===== config.mk =====
export PLATFORM = ihp-sg13g2
export DESIGN_NAME = seq_divider
export DESIGN_NICKNAME = d
export VERILOG_FILES = /design/src/rtl/ike_pkg.sv /design/src/rtl/seq_divider_div_step.sv /design/src/rtl/seq_divider.sv
export SDC_FILE = /design/constraint.sdc
export NUM_CORES = 1
export LEC_CHECK = 0
export BUFFER_PORTS_ARGS = -buffer_cell sg13g2_buf_2
export CAP_MARGIN = 30
export CORE_ASPECT_RATIO = 0.5
export CORE_UTILIZATION = 30
export DETAILED_ROUTE_END_ITERATION = 8
export GPL_TIMING_DRIVEN = 1
export MAX_ROUTING_LAYER = Metal4
export PLACE_DENSITY = 0.57
export SYNTH_ARGS = -nofsm -noshare
export SYNTH_HDL_FRONTEND = slang
export SYNTH_SLANG_ARGS = --single-unit

===== constraint.sdc =====
create_clock -name clk -period 1.6 [get_ports clk]
set_clock_uncertainty 0.15 [all_clocks]
set_input_delay 0.32 -clock clk [delete_from_list [all_inputs] [get_ports clk]]
set_output_delay 0.32 -clock clk [all_outputs]
set_load 0.01 [all_outputs]

===== src/rtl/ike_pkg.sv =====
// Shared constants for the speed/divider path: FSM encoding, default operand width,
// and the iteration-counter width helper.
package ike_pkg;

    localparam int DIV_WIDTH = 16;

    typedef enum logic [1:0] {
        S_IDLE  = 2'd0,
        S_RUN   = 2'd1,
        S_DONE  = 2'd2,
        S_ROUND = 2'd3
    } div_state_e;

    // The counter has to hold the value WIDTH itself, not just WIDTH-1.
    function automatic int iter_cnt_width(input int width);
        return $clog2(width + 1);
    endfunction

    localparam int DIV_CNT_W = iter_cnt_width(DIV_WIDTH);

endpackage


===== src/rtl/seq_divider_div_step.sv =====
// One restoring-division iteration: shift the next dividend bit into the partial
// remainder, subtract the divisor when it fits, and shift the quotient bit in.
module div_step
    import ike_pkg::*;
#(
    parameter int WIDTH = DIV_WIDTH
) (
    input  logic [WIDTH-1:0] r_in,
    input  logic [WIDTH-1:0] q_in,
    input  logic [WIDTH-1:0] d_in,
    output logic [WIDTH-1:0] r_next,
    output logic [WIDTH-1:0] q_next
);

    logic [WIDTH:0]   r_shift;
    logic [WIDTH-1:0] r_diff;
    logic             fits;

    // The true difference is below the divisor whenever it fits, so the low
    // WIDTH bits of the subtraction are exact.
    always_comb begin
        r_shift = {r_in, q_in[WIDTH-1]};
        fits    = (r_shift >= {1'b0, d_in});
        r_diff  = r_shift[WIDTH-1:0] - d_in;
        r_next  = fits ? r_diff : r_shift[WIDTH-1:0];
        q_next  = {q_in[WIDTH-2:0], fits};
    end

endmodule


===== src/rtl/seq_divider.sv =====
// Multi-cycle unsigned restoring divider, one quotient bit per clock, start/busy/ready
// handshake. Define ROUND_NEAREST_EN for a round-to-nearest quotient (one extra cycle).
module seq_divider
    import ike_pkg::*;
#(
    parameter int WIDTH = DIV_WIDTH
) (
    input  logic             clk,
    input  logic             rst,
    input  logic             start,
    input  logic [WIDTH-1:0] dividend,
    input  logic [WIDTH-1:0] divisor,
    output logic [WIDTH-1:0] result,
    output logic [WIDTH-1:0] remainder,
    output logic             busy,
    output logic             ready,
    output logic             div_zero
);

    localparam int CW = iter_cnt_width(WIDTH);

    div_state_e       state_q, state_d;
    logic [WIDTH-1:0] part_q, part_d;
    logic [WIDTH-1:0] quo_q, quo_d;
    logic [WIDTH-1:0] dvs_q, dvs_d;
    logic [WIDTH-1:0] result_q, result_d;
    logic [WIDTH-1:0] remainder_q, remainder_d;
    logic [CW-1:0]    cnt_q, cnt_d;
    logic             busy_q, busy_d;
    logic             ready_q, ready_d;
    logic             div_zero_q, div_zero_d;
    logic [WIDTH-1:0] step_r, step_q;
`ifdef ROUND_NEAREST_EN
    logic             round_up;
`endif

    div_step #(.WIDTH(WIDTH)) u_div_step (
        .r_in   (part_q),
        .q_in   (quo_q),
        .d_in   (dvs_q),
        .r_next (step_r),
        .q_next (step_q)
    );

    always_comb begin
        state_d     = state_q;
        part_d      = part_q;
        quo_d       = quo_q;
        dvs_d       = dvs_q;
        result_d    = result_q;
        remainder_d = remainder_q;
        cnt_d       = cnt_q;
        busy_d      = busy_q;
        ready_d     = ready_q;
        div_zero_d  = div_zero_q;
`ifdef ROUND_NEAREST_EN
        round_up    = 1'b0;
`endif
        case (state_q)
            S_IDLE: begin
                if (start) begin
                    quo_d   = dividend;
                    dvs_d   = divisor;
                    part_d  = '0;
                    cnt_d   = CW'(WIDTH);
                    busy_d  = 1'b1;
                    ready_d = 1'b0;
                    state_d = S_RUN;
                end
            end
            S_RUN: begin
                part_d = step_r;
                quo_d  = step_q;
                cnt_d  = cnt_q - CW'(1);
                if (cnt_q == CW'(1)) begin
`ifdef ROUND_NEAREST_EN
                    state_d     = S_ROUND;
`else
                    busy_d      = 1'b0;
                    ready_d     = 1'b1;
                    result_d    = step_q;
                    remainder_d = step_r;
                    div_zero_d  = (dvs_q == '0);
                    state_d     = S_DONE;
`endif
                end
            end
`ifdef ROUND_NEAREST_EN
            S_ROUND: begin
                // Quotient all-ones cannot be bumped; a zero divisor also lands here.
                round_up    = (dvs_q != '0) && ({part_q, 1'b0} >= {1'b0, dvs_q})
                              && (quo_q != '1);
                result_d    = quo_q + WIDTH'(round_up);
                remainder_d = part_q;
                div_zero_d  = (dvs_q == '0);
                busy_d      = 1'b0;
                ready_d     = 1'b1;
                state_d     = S_DONE;
            end
`endif
            S_DONE: begin
                if (!start) begin
                    ready_d    = 1'b0;
                    div_zero_d = 1'b0;
                    state_d    = S_IDLE;
                end
            end
            default: state_d = S_IDLE;
        endcase
    end

    always_ff @(posedge clk) begin
        if (rst) begin
            state_q     <= S_IDLE;
            part_q      <= '0;
            quo_q       <= '0;
            dvs_q       <= '0;
            result_q    <= '0;
            remainder_q <= '0;
            cnt_q       <= '0;
            busy_q      <= 1'b0;
            ready_q     <= 1'b0;
            div_zero_q  <= 1'b0;
        end else begin
            state_q     <= state_d;
            part_q      <= part_d;
            quo_q       <= quo_d;
            dvs_q       <= dvs_d;
            result_q    <= result_d;
            remainder_q <= remainder_d;
            cnt_q       <= cnt_d;
            busy_q      <= busy_d;
            ready_q     <= ready_d;
            div_zero_q  <= div_zero_d;
        end
    end

    assign result    = result_q;
    assign remainder = remainder_q;
    assign busy      = busy_q;
    assign ready     = ready_q;
    assign div_zero  = div_zero_q;

endmodule


---- Word-level counts from Yosys, hierarchy flattened ----
Index checks and enable logic that the tools add are counted.
storage, ports and cells
  logic and storage cells ................. 51
  bits in registers ....................... 90
  memory bits (read-only) ................. 0
  memory bits (writable) .................. 0
  memories kept ........................... 0
  bits of input ports ..................... 35
  bits in latches ......................... 0
cells by class
  multipliers ............................. 0
  equal/unequal tests ..................... 6
  add/subtract/negate cells ............... 2
  div/mod/pow operators ................... 0
  mux-type cells .......................... 20
  bitwise operators ....................... 0
  reductions and logical operators ........ 12
  $lt $le $gt $ge ......................... 1
  shift operators ......................... 0
operators by type and width
  kind                 number
  $pmux 16 s2          2
  $mux 16              3
  $ge 17x16->1         1
  $logic_not 16->1     1
  $sub 16x16->16       1
  $pmux 5 s2           1
  $reduce_and 3->1     3
  $mux 1               6
  $mux 2               3
  $ne 2x2->1 const B   3
  $pmux 2 s3           1
  $reduce_and 2->1     3
  $eq 5x1->1 const B   1
  $mux 5               1
  $sub 5x1->5 const B  1
  $pmux 1 s2           2
  $reduce_and 4->1     1
  $reduce_bool 2->1    2
  $pmux 1 s3           1
  $reduce_bool 3->1    1
  $eq 2x1->1 const B   1
  $eq 2x2->1 const B   1
  $logic_not 2->1      1

---- Logic depth before layout (Yosys ltp) ----
Gate-level depths: netlist (run 1).
  depth after elaboration ................. 3
  mapped depth ............................ 13

---- Hierarchy ----
A second synthesis (run 1) with hierarchy kept.
second synthesis, totals
  cell total of the unflattened synthesis .. 593
  area, all modules ....................... 9446.7 sq um
modules (own cells, without submodules)
  module       area each (sq um)  cells each  instances
  seq_divider  7628.9             413         1
  div_step     1817.9             180         1

---- Worst setup path after synthesis (run 1) ----
No wires, ideal clock.
  path kind ............................... reg2reg
  start ................................... reg quo_q[15]
  end ..................................... reg part_q[8]
  arrival ................................. 1.453 ns
  required time ........................... 1.322 ns
  cell stages (with the launch flop) ...... 13
  library setup time ...................... 0.128 ns
  setup slack ............................. -0.131 ns
  cells stage by stage .................... dfrbpq_1 > nand2b_2 > o21ai_1 > a221oi_1 > buf_4 > a21o_2 > a21o_1 > a221oi_1 > buf_4 > buf_16 > nor2_2 > xnor2_1 > o21ai_1
between the ends
  longest elaborated chain between the ends .. 3
ends and longest elaborated chain
  element                                         line                                                    RTL
  start: declaration                              seq_divider.sv:24                                       logic [WIDTH-1:0] quo_q, quo_d;
  start signal: assignment                        seq_divider.sv:127                                      quo_q <= quo_d;
  $sub 16x16->16 or $ge 17x16->1 (tied branches)  seq_divider_div_step.sv:24, seq_divider_div_step.sv:23
  $mux 16 *                                       seq_divider_div_step.sv:25                              r_next = fits ? r_diff : r_shift[WIDTH-1:0];
  $pmux 16 s2 *                                   seq_divider.sv:59                                       case (state_q)
  end signal: assignment                          seq_divider.sv:126                                      part_q <= part_d;
  end: declaration                                seq_divider.sv:23                                       logic [WIDTH-1:0] part_q, part_d;
Mark *: on every way between the ends. The rest lies on a longest branch, timed or not.
A chain may end at the register's enable or synchronous reset.

---- Final worst setup path (run 1) ----
  start ................................... reg part_q[0]
  end ..................................... reg remainder_q[15] (netlist: remainder[15])
between the ends
  longest elaborated chain between the ends .. 2
ends and longest elaborated chain
  element                                         line                                                    RTL
  $sub 16x16->16 or $ge 17x16->1 (tied branches)  seq_divider_div_step.sv:24, seq_divider_div_step.sv:23
  $mux 16 *                                       seq_divider_div_step.sv:25
  end signal: assignment                          seq_divider.sv:130                                      remainder_q <= remainder_d;
  end: declaration                                seq_divider.sv:27                                       logic [WIDTH-1:0] remainder_q, remainder_d;
Marked as above.

==> results of run 1 <==
==> per-layer routing <==
| layer | global-route usage (%) | wire [µm] | part of all wire [%] |
|---|---|---|---|
| Metal2 | 15.6 | 11600 | 59 |
| Metal3 | 8.88 | 7940 | 40 |
| Metal4 | 0.0480 | 267 | 1.3 |
| Metal5 | - | 0 | 0 |
==> state kept, by name, summed over array words and instances, names as in the netlist <==
name	flops
cnt_q	5
ready	1
part_q	16
quo_q	16
state_q	2
result	16
busy	1
dvs_q	16
remainder	16
div_zero	1
==> layout make-up <==
cell class	count	share of cell area, %
inverters	12	0.542
clock inverters	6	0.271
tie cells	90	5.42
multi-input cells	449	35.8
repair buffers	204	14.5
clock buffers	26	6.77
flip-flops and latches	90	36.6
==> cells in the mapped netlist <==
cell / n
or2_1: 5
nor3_2: 1
and3_1: 5
buf_8: 1
a21o_1: 5
nand2b_2: 1
buf_16: 1
dfrbpq_1: 90
nor2_2: 6
nand2_1: 96
xnor2_1: 22
inv_1: 12
or3_1: 4
a21oi_1: 68
nor4_2: 1
xor2_1: 5
and2_1: 6
nand2b_1: 19
nand3_1: 14
nor2_1: 54
or4_1: 1
nand3b_1: 3
o21ai_1: 43
buf_4: 7
nor3_1: 36
a22oi_1: 1
mux2_1: 16
tiehi: 1
a21o_2: 1
nand4_1: 8
nor4_1: 5
nor2b_1: 17
buf_1: 34
buf_2: 6
and4_1: 1
a221oi_1: 5
==> stage by stage <==
step	worst slack, ns	hold WS, ns	util (%)	cell area, µm²	instances
after floorplan	-0.131	0.133	-	9870	690
after global placement	-0.240	0.140	37.0	11100	839
after detailed placement	-0.292	0.142	37.0	11100	839
after CTS	-0.198	0.00535	40.2	12000	876
after global routing	-0.341	0.00216	40.3	12000	877
final	-0.204	0.0260	40.3	12000	877
==> repair_timing <==
action | 4_1_cts | 5_1_grt
setup endpoints to repair | 34 | 35
pin swaps | 16 | 13
hold buffers | 0 | 0
setup buffers | 6 | 1
resized for setup | 10 | 6
==> path summary, 6_finish.rpt <==
kind	startpoint	to	depth (start not counted)	slack (ns)
max	part_q[0]	remainder[15]	10	-0.20
max reg2reg	part_q[0]	remainder[15]	10	-0.20
min reg2reg	result[3]	result[3]	2	0.15
min	rst	dvs_q[0]	2	0.03
==> where the power goes <==
part | switching, mW | total, mW | internal (mW)
clock network | 0.752 | 2.32 | 1.57
logic | 0.688 | 1.31 | 0.623
registers | 0.0694 | 3.29 | 3.22
==> cell families (layout without fill, tap and decap cells) <==
kind of cell | after synthesis | count (layout) | share of synthesized area (%)
buffers and inverters | 61 | 248 | 5.83
other | 1 | 90 | 0.0788
xor gates and xnor gates | 27 | 27 | 4.25
AOI/OAI and AO/OA | 123 | 123 | 12.7
DFF | 90 | 90 | 47.9
muxes | 16 | 16 | 3.15
and+or+nand+nor | 283 | 283 | 26.2
==> worst max-delay path, stage by stage, from the launching register on <==
cell and delay, ns:
dfrbpq_2 0.19, nor2b_2 0.08, o21ai_1 0.14, a221oi_1 0.12, a21o_2 0.16, a21o_1 0.13, buf_1 0.10, a221oi_1 0.16
xnor2_1 0.15, mux2_1 0.22, a21oi_1 0.08
==> flow_metrics.env, run 1 <==
export IMPL_dr_total_vias=4590
export IMPL_synth_top_area_share_pct=47.9
export IMPL_grt_usage_pct=8.24
export IMPL_p_per_area_nw_per_um2=575
export IMPL_drt_iter0_markers=199
export IMPL_vdd_drop_max_mv=17.4
export IMPL_die_y_um=159
export IMPL_design_core_area_um2=29900
export IMPL_critPathArrivalTime_ns=1.83
export IMPL_hold_viol_final=0
export IMPL_synth_seq_cells=90
export IMPL_antenna_cells=0
export IMPL_drtPass1Iterations=4
export IMPL_cts_sinks=90
export IMPL_grt_pass1_vias=4885
export IMPL_multiInputGateArea_um2=4310
export IMPL_slew_headroom_pct=87.4
export IMPL_ys_seq_area_share_pct=47.9
export IMPL_clock_latency_ns=0.30
export IMPL_p_leak_nw=1170
export IMPL_drive_gt1_share_pct=14.9
export IMPL_cts_max_path_buffers=2
export IMPL_worstPathRequired_ns=1.62
export IMPL_clkTransAtPathRegs_ns=0.03
export IMPL_outcome="complete, but fails checks"
export IMPL_start_util_pct=30.8
export IMPL_final_antenna_net_count=0
export IMPL_globalplace_congestion=0.570
export IMPL_area_delta_synth_final_pct=30.7
export IMPL_power_mw=6.92
export IMPL_die_w_um=283
export IMPL_cts_tree="built"
export IMPL_portBuffers=69
export IMPL_nNetsFinal=899
export IMPL_final_common_cell="buf_1"
export IMPL_fill_cells=1943
export IMPL_crit_path_max_fanout=4
export IMPL_violations="fanout limit, setup timing"
export IMPL_drc_errors=0
export IMPL_netlist_area_um2=9210
export IMPL_critPathKind="reg2reg"
export IMPL_final_cell_mix="122 x buf_1, 96 x nand2_1, 90 x tiehi"
export IMPL_fin_crit_ns=1.80
export IMPL_drv_cap=0
export IMPL_overflow=0
export IMPL_fmax_mhz=554
export IMPL_grt_max_degree=17
export IMPL_cp_end_kind="flop"
export IMPL_ys_warnings_count=1
export IMPL_rsz0062_at_grt="true"
export IMPL_die_area_um2=44900
export IMPL_wire_per_inst_um=22.6
export IMPL_taps=0
export IMPL_routed_wl_um=19800
export IMPL_period_share_pct=113
export IMPL_grt_first_pass_wirelength_um=31800
export IMPL_setup_tns_final_ns=-5.55
export IMPL_crit_path_start_kind="flop"
export IMPL_viasPerCell=5.23
export IMPL_setup_violations=34
export IMPL_root_buffer="buf_8"
export IMPL_drv_fanout=1
export IMPL_antenna_found_initial=0
export IMPL_synth_distinct_cells=36
export IMPL_numCtsBuffers=17
export IMPL_hp_class="in2reg"
export IMPL_io_pins=70
export IMPL_synth_largest_area_cell="dfrbpq_1"
export IMPL_synthTopCellsByArea="dfrbpq_1 48%, nand2_1 7.6%, a21oi_1 6.7%"
export IMPL_worst_slew_pin_slew_ns=0.316
export IMPL_htree_levels=4
export IMPL_finalMaxSlewViolations=0
export IMPL_dpl_hpwl_um=15600
export IMPL_num_rows=32
export IMPL_fin_ws_ns=-0.204
export IMPL_synth_area_per_cell_um2=15.3
export IMPL_netlist_instances=601
export IMPL_regArea_um2=4410
(Power assumes the default switching activity.)
==> run 2: changes to the inputs <==
--- a/config.mk
+++ b/config.mk
@@ -8,11 +8,11 @@
 export BUFFER_PORTS_ARGS = -buffer_cell sg13g2_buf_2
 export CAP_MARGIN = 30
 export CORE_ASPECT_RATIO = 0.5
-export CORE_UTILIZATION = 30
+export CORE_UTILIZATION = 53
 export DETAILED_ROUTE_END_ITERATION = 8
 export GPL_TIMING_DRIVEN = 1
 export MAX_ROUTING_LAYER = Metal4
-export PLACE_DENSITY = 0.57
+export PLACE_DENSITY = 0.87
 export SYNTH_ARGS = -nofsm -noshare
 export SYNTH_HDL_FRONTEND = slang
 export SYNTH_SLANG_ARGS = --single-unit
==> run 2 against run 1 <==
Effect of this change: critical endpoint is now part_q[7]; first-iteration DRC count increased by 81%; critical path type unchanged; worst hold slack improved by 0.018 ns; the run still ends with fanout limit, setup timing unresolved; final area increased by 1.4%; sequential share of layout area decreased by 0.48 points; worst setup slack got worse by 0.054 ns.
==> flow_metrics.env, run 2 (synthesis gave the netlist of run 1 again) <==
export IMPL_outcome="complete, but fails checks"
export IMPL_violations="fanout limit, setup timing"
export IMPL_crit_path_max_fanout=7
export IMPL_area_delta_synth_final_pct=32.5
export IMPL_fin_crit_ns=1.86
export IMPL_worst_slew_pin_slew_ns=0.311
export IMPL_hold_buffers=0
export IMPL_dp_cells=844
export IMPL_worstPathRequired_ns=1.62
export IMPL_final_common_cell="buf_1"
export IMPL_place_ws_ns=-0.190
export IMPL_cts_tree="built"
export IMPL_design_core_area_um2=16900
export IMPL_critPathLaunch="quo_q[15]"
export IMPL_setup_tns_final_ns=-7.08
export IMPL_dpl_hpwl_um=15200
export IMPL_overflow=0
export IMPL_cp_end_kind="flop"
export IMPL_htree_levels=4
export IMPL_hp_start="divisor[2]"
export IMPL_hold_viol_final=0
export IMPL_cts_sinks=90
export IMPL_fin_ws_ns=-0.259
export IMPL_numCtsBuffers=17
export IMPL_antenna_found_initial=0
export IMPL_slew_headroom_pct=87.6
export IMPL_drc_errors=0
export IMPL_viasPerCell=5.60
export IMPL_slowest_delay_ns=0.21
export IMPL_cpMaxStageDelayCell="a221oi_1"
export IMPL_drive_gt1_share_pct=16.3
export IMPL_die_y_um=128
export IMPL_regToRegStartpoint="quo_q[15]"
export IMPL_io_pins=70
export IMPL_cts_max_path_buffers=2
export IMPL_grt_max_degree=17
export IMPL_rsz0062_at_grt="true"
export IMPL_grt_pass1_vias=4949
export IMPL_setup_violations=34
export IMPL_fill_cells=743
export IMPL_fmax_mhz=538
export IMPL_root_buffer="buf_8"
export IMPL_period_share_pct=116
export IMPL_wire_per_inst_um=22.6
export IMPL_clkTransAtPathRegs_ns=0.03
export IMPL_antenna_cells=0
export IMPL_final_antenna_net_count=0
export IMPL_taps=0
export IMPL_critPathArrivalTime_ns=1.88
export IMPL_drv_fanout=1
export IMPL_power_mw=6.93
export IMPL_die_w_um=221
export IMPL_multiInputGateArea_um2=4390
export IMPL_grt_first_pass_wirelength_um=31800
export IMPL_drtPass1Iterations=5
export IMPL_nNetsFinal=918
export IMPL_path_buf_inv=2
export IMPL_worstPathCellList="nand2b_2, o21ai_1, a221oi_1, a21o_2, a21o_1, a221oi_1, buf_4, buf_1, nor2_2, xnor2_1, o21ai_1"
export IMPL_num_rows=24
export IMPL_p_per_area_nw_per_um2=568
export IMPL_drv_cap=0
export IMPL_hp_class="in2reg"
export IMPL_critPathKind="reg2reg"
export IMPL_dr_total_vias=5017
export IMPL_globalplace_congestion=0.600
export IMPL_regArea_um2=4410
export IMPL_die_area_um2=28400
export IMPL_crit_family="compound AO/OA/AOI/OAI gates"
export IMPL_clock_latency_ns=0.30
export IMPL_p_leak_nw=375
export IMPL_finalMaxSlewViolations=0
export IMPL_final_cell_mix="141 x buf_1, 95 x nand2_1, 90 x tiehi"
export IMPL_routed_wl_um=20200
export IMPL_vdd_drop_max_mv=22.3
export IMPL_drt_iter0_markers=360
export IMPL_start_util_pct=54.7
export IMPL_portBuffers=69
export IMPL_grt_usage_pct=13.4
export IMPL_crit_path_start_kind="flop"
export IMPL_stdcell_count=896
==> run 2: through the flow <==
step,area (µm²),hold WS (ns),util (%)
after floorplan,9870,0.133,-
after global placement,11000,0.137,65.6
after detailed placement,11000,0.141,65.6
after CTS,12000,0.0315,71.5
after global routing,12200,0.0343,72.4
final,12200,0.0442,72.4
==> run 2: path summary, 6_finish.rpt <==
| kind | depth (start not counted) | to | slack (ns) |
|---|---|---|---|
| hold reg to reg | 2 | result[11] | 0.15 |
| hold / removal | 3 | dvs_q[2] | 0.04 |
| setup reg to reg | 11 | part_q[7] | -0.26 |
| setup / recovery | 11 | part_q[7] | -0.26 |
==> run 2: area by class of cell <==
class                           count  area share [%]
Clock buffer                       26            6.67
Clock inverter                      6           0.268
Inverter                           12           0.535
Multi-Input combinational cell    449            36.0
Sequential cell                    90            36.2
Tie cell                           90            5.35
Timing Repair Buffer              223            15.1
==> run 2: where the power goes <==
part | switching [mW] | total [mW] | internal (mW)
Sequential | 0.0687 | 3.29 | 3.22
Combinational | 0.738 | 1.35 | 0.610
Clock | 0.722 | 2.29 | 1.57
==> run 2: worst min-delay path: stages <==
cell and delay, ns:
buf_2 0.06, nand2_1 0.03, a21oi_1 0.05
==> run 2: repair_timing <==
action / in CTS / in global routing
pin swaps: 16 / 23
setup endpoints to repair: 33 / 35
resized for setup: 15 / 25
setup buffers: 10 / 13
==> run 2: routing by layer <==
metal   GRT usage [%]  vias to the layer above  wire length, µm
Metal5              -                        -                0
Metal4          0.290                        0             1140
Metal3           14.1                      201             8040
Metal2           25.7                     2226            11100
Metal1              -                     2590                -
==> run 3: changes to the inputs <==
--- a/config.mk
+++ b/config.mk
@@ -5,14 +5,16 @@
 export SDC_FILE = /design/constraint.sdc
 export NUM_CORES = 1
 export LEC_CHECK = 0
+export ABC_AREA = 1
 export BUFFER_PORTS_ARGS = -buffer_cell sg13g2_buf_2
 export CAP_MARGIN = 30
 export CORE_ASPECT_RATIO = 0.5
-export CORE_UTILIZATION = 53
+export CORE_UTILIZATION = 52
 export DETAILED_ROUTE_END_ITERATION = 8
 export GPL_TIMING_DRIVEN = 1
 export MAX_ROUTING_LAYER = Metal4
-export PLACE_DENSITY = 0.87
+export PLACE_DENSITY = 0.86
 export SYNTH_ARGS = -nofsm -noshare
 export SYNTH_HDL_FRONTEND = slang
 export SYNTH_SLANG_ARGS = --single-unit
+export TNS_END_PERCENT = 5
==> run 3 against run 2 <==
Effect of this change: the run still ends with fanout limit, setup timing unresolved; worst hold slack better by 0.0010 ns; non-clock buffer count is 8 higher; cell count is 1.2% higher; first-iteration DRC count is 42% higher; wire length grew 8.0%; sequential share of layout area is 1.0 points higher; highest routed layer unchanged; sequential power hardly changed; sequential cell count unchanged; synthesized cell count decreased by 3.2%; via count rose by 3.6%; clock power about the same; area after synthesis shrank 6.8%.
==> flow_metrics.env, run 3 <==
export IMPL_outcome="complete, but fails checks"
export IMPL_dr_total_vias=5197
export IMPL_synth_most_common_cell="dfrbpq_1"
export IMPL_dpl_hpwl_um=13700
export IMPL_p_sw_share_pct=22.8
export IMPL_setup_violations=34
export IMPL_p_leak_nw=333
export IMPL_crit_path_max_fanout=8
export IMPL_grt_first_pass_wirelength_um=30900
export IMPL_regArea_um2=4410
export IMPL_cpMaxStageDelayCell="dfrbpq_2"
export IMPL_overflow=0
export IMPL_synthTopCellsByCount="90 x dfrbpq_1, 89 x nand2_1, 83 x a21oi_1"
export IMPL_drive_gt1_share_pct=17.8
export IMPL_worstPathRequired_ns=1.62
export IMPL_viasPerCell=5.73
export IMPL_area_delta_synth_final_pct=38.3
export IMPL_portBuffers=69
export IMPL_die_y_um=126
export IMPL_period_share_pct=156
export IMPL_p_clk_share_pct=33.3
export IMPL_design_core_area_um2=15800
export IMPL_final_antenna_net_count=0
export IMPL_final_common_cell="buf_1"
export IMPL_cts_tree="built"
export IMPL_combPwrFrac_pct=19.2
export IMPL_worst_slew_pin_slew_ns=0.239
export IMPL_synthSimpleGateAreaFrac_pct=20.2
export IMPL_antenna_found_initial=0
export IMPL_synth_compound_area_share_pct=17.3
export IMPL_hp_class="in2reg"
export IMPL_finish_instance_area_um2=11900
export IMPL_synthTopCellsByArea="dfrbpq_1 51%, a21oi_1 8.8%, nand2_1 7.5%"
export IMPL_hold_viol_final=0
export IMPL_vdd_drop_max_mv=30.8
export IMPL_synthXorXnorAreaFrac_pct=2.87
export IMPL_violations="fanout limit, setup timing"
export IMPL_synth_largest_area_cell="dfrbpq_1"
export IMPL_drtPass1Iterations=4
export IMPL_clkTransAtPathRegs_ns=0.03
export IMPL_finalMaxSlewViolations=0
export IMPL_fin_ws_ns=-0.901
export IMPL_multiInputGateArea_um2=3540
export IMPL_ys_warnings_count=1
export IMPL_worstPathCellList="inv_4, nor2_2, o21ai_1, nand2_2, nand2_2, nand2_2, nand3_1, nand3_1, nand2_2, nand3_1, nand2_2, nand3_1, nand2_2, nand3_1, nand2_2, nand3_1, nand2_2, nand2_2, nand2_2, buf_2, buf_8, nand2_1, nand3_1, a21oi_1"
export IMPL_cts_sinks=90
export IMPL_fill_cells=667
export IMPL_io_pins=70
export IMPL_stdcell_count=907
export IMPL_taps=0
export IMPL_p_switching_mw=1.58
export IMPL_rsz0062_at_grt="true"
export IMPL_drv_fanout=1
export IMPL_crit_path_start_kind="flop"
export IMPL_critPathArrivalTime_ns=2.52
export IMPL_grt_max_degree=17
export IMPL_ys_seq_area_share_pct=51.3
export IMPL_path_buf_inv=3
export IMPL_antenna_cells=0
export IMPL_nNetsFinal=929
export IMPL_numCtsBuffers=17
export IMPL_drv_cap=0
export IMPL_fin_crit_ns=2.50
export IMPL_synth_distinct_cells=28
export IMPL_slowest_delay_ns=0.19
export IMPL_seqPwrFrac_pct=47.5
export IMPL_muxShareOfSynthArea_pct=0
export IMPL_fmax_mhz=400
export IMPL_die_area_um2=27300
export IMPL_synth_ff_type="dfrbpq_1"
export IMPL_root_buffer="buf_8"
export IMPL_clock_latency_ns=0.30
export IMPL_synth_top_area_share_pct=51.3
export IMPL_num_rows=23
export IMPL_crit_family="simple AND/OR/NAND/NOR gates"
export IMPL_htree_levels=4
export IMPL_final_cell_mix="144 x buf_1, 90 x tiehi, 87 x dfrbpq_1, 87 x buf_2, 83 x a21oi_1"
export IMPL_dp_cells=822
export IMPL_p_int_mw=5.34
export IMPL_netlist_instances=582
export IMPL_grt_usage_pct=13.7
export IMPL_drc_errors=0
export IMPL_grt_pass1_vias=4885
export IMPL_drt_iter0_markers=511
export IMPL_synth_comb_area_leader="simple AND/OR/NAND/NOR gates"
export IMPL_netlist_area_um2=8590
export IMPL_p_per_area_nw_per_um2=583
export IMPL_routed_wl_um=21800
export IMPL_synth_seq_cells=90
export IMPL_die_w_um=217
export IMPL_critPathKind="reg2reg"
export IMPL_slew_headroom_pct=90.5
export IMPL_wire_per_inst_um=24.1
export IMPL_cts_max_path_buffers=2
export IMPL_synth_area_per_cell_um2=14.8
export IMPL_cp_end_kind="flop"
export IMPL_crit_top_cell="nand2_2"
export IMPL_dpl_cell_area_um2=10500
export IMPL_start_util_pct=54.5
export IMPL_globalplace_congestion=0.621
==> run 3: cell count changes after synthesis, moves of 10 or more <==
cell,change
a21oi_1,+15
buf_1,-10
inv_1,+63
mux2_1,-16
nand2_2,+18
nand3_1,+31
nor2_1,-40
nor3_1,-30
o21ai_1,+26
==> run 3: layer usage <==
metal   vias up  global-route usage, %  wire length [µm]
Metal5        -                      -                 0
Metal4        0                  0.816              2460
Metal3      370                   14.4              8710
Metal2     2301                   25.5             10700
Metal1     2526                      -                 -
==> run 3: kinds of logic after synthesis <==
logic type	count (synthesis)
flops	90
simple gates	207
buf+inv	106
compound gates	161
other cells	1
xor+xnor	17
==> run 3: metrics by stage <==
stage | setup TNS [ns] | util [%] | hold slack, ns | total power [mW] | worst slack, ns
final | -28.10 | 75.3 | 0.0452 | 6.92 | -0.901
after global routing | -33.42 | 75.3 | 0.0283 | 7.16 | -1.05
after CTS | -18.06 | 73.4 | 0.0369 | 6.65 | -0.569
after detailed placement | -17.29 | 66.5 | 0.130 | 4.25 | -0.559
after global placement | -14.67 | 66.5 | 0.128 | 4.21 | -0.481
after floorplan | -12.97 | - | 0.129 | 3.93 | -0.461
==> run 3: cell type report <==
| cell class | instances | area share [%] |
|---|---|---|
| Multi-Input combinational cell | 385 | 29.8 |
| Timing Repair Buffer | 231 | 16.5 |
| Tie cell | 90 | 5.50 |
| Clock buffer | 26 | 6.86 |
| Sequential cell | 90 | 37.2 |
| Inverter | 79 | 3.83 |
| Clock inverter | 6 | 0.275 |
==> run 3: path summary, 6_finish.rpt <==
path	from	endpoint	slack (ns)	cells past startpoint
max	dvs_q[1]	part_q[12]	-0.90	24
min	divisor[14]	dvs_q[14]	0.05	3
max reg2reg	dvs_q[1]	part_q[12]	-0.90	24
min reg2reg	busy	busy	0.14	2
==> run 3: what timing repair did <==
item                                    CTS  global route
hold buffers                              0             0
setup buffers                            29            25
gates resized for setup                   9            27
pin swaps                                 6            18
endpoints found under the setup margin   34            49
==> run 3: power groups by stage <==
stage	registers [mW]	logic, mW	clock network, mW
CTS	3.28	1.04	2.33
global placement	3.31	0.902	0
floorplan	3.30	0.633	0
detailed placement	3.31	0.937	0
global route	3.30	1.42	2.43
finish	3.29	1.33	2.30
==> run 3: worst reg2reg max path, stage delays in order (launching register included) <==
cell	delay, ns
dfrbpq_2	0.19
inv_4	0.04
nor2_2	0.04
o21ai_1	0.16
nand2_2	0.08
nand2_2	0.06
nand2_2	0.06
nand3_1	0.08
nand3_1	0.12
nand2_2	0.06
nand3_1	0.12
nand2_2	0.06
nand3_1	0.12
nand2_2	0.05
nand3_1	0.11
nand2_2	0.06
nand3_1	0.13
nand2_2	0.07
nand2_2	0.07
nand2_2	0.11
buf_2	0.12
buf_8	0.09
nand2_1	0.08
nand3_1	0.08
a21oi_1	0.08
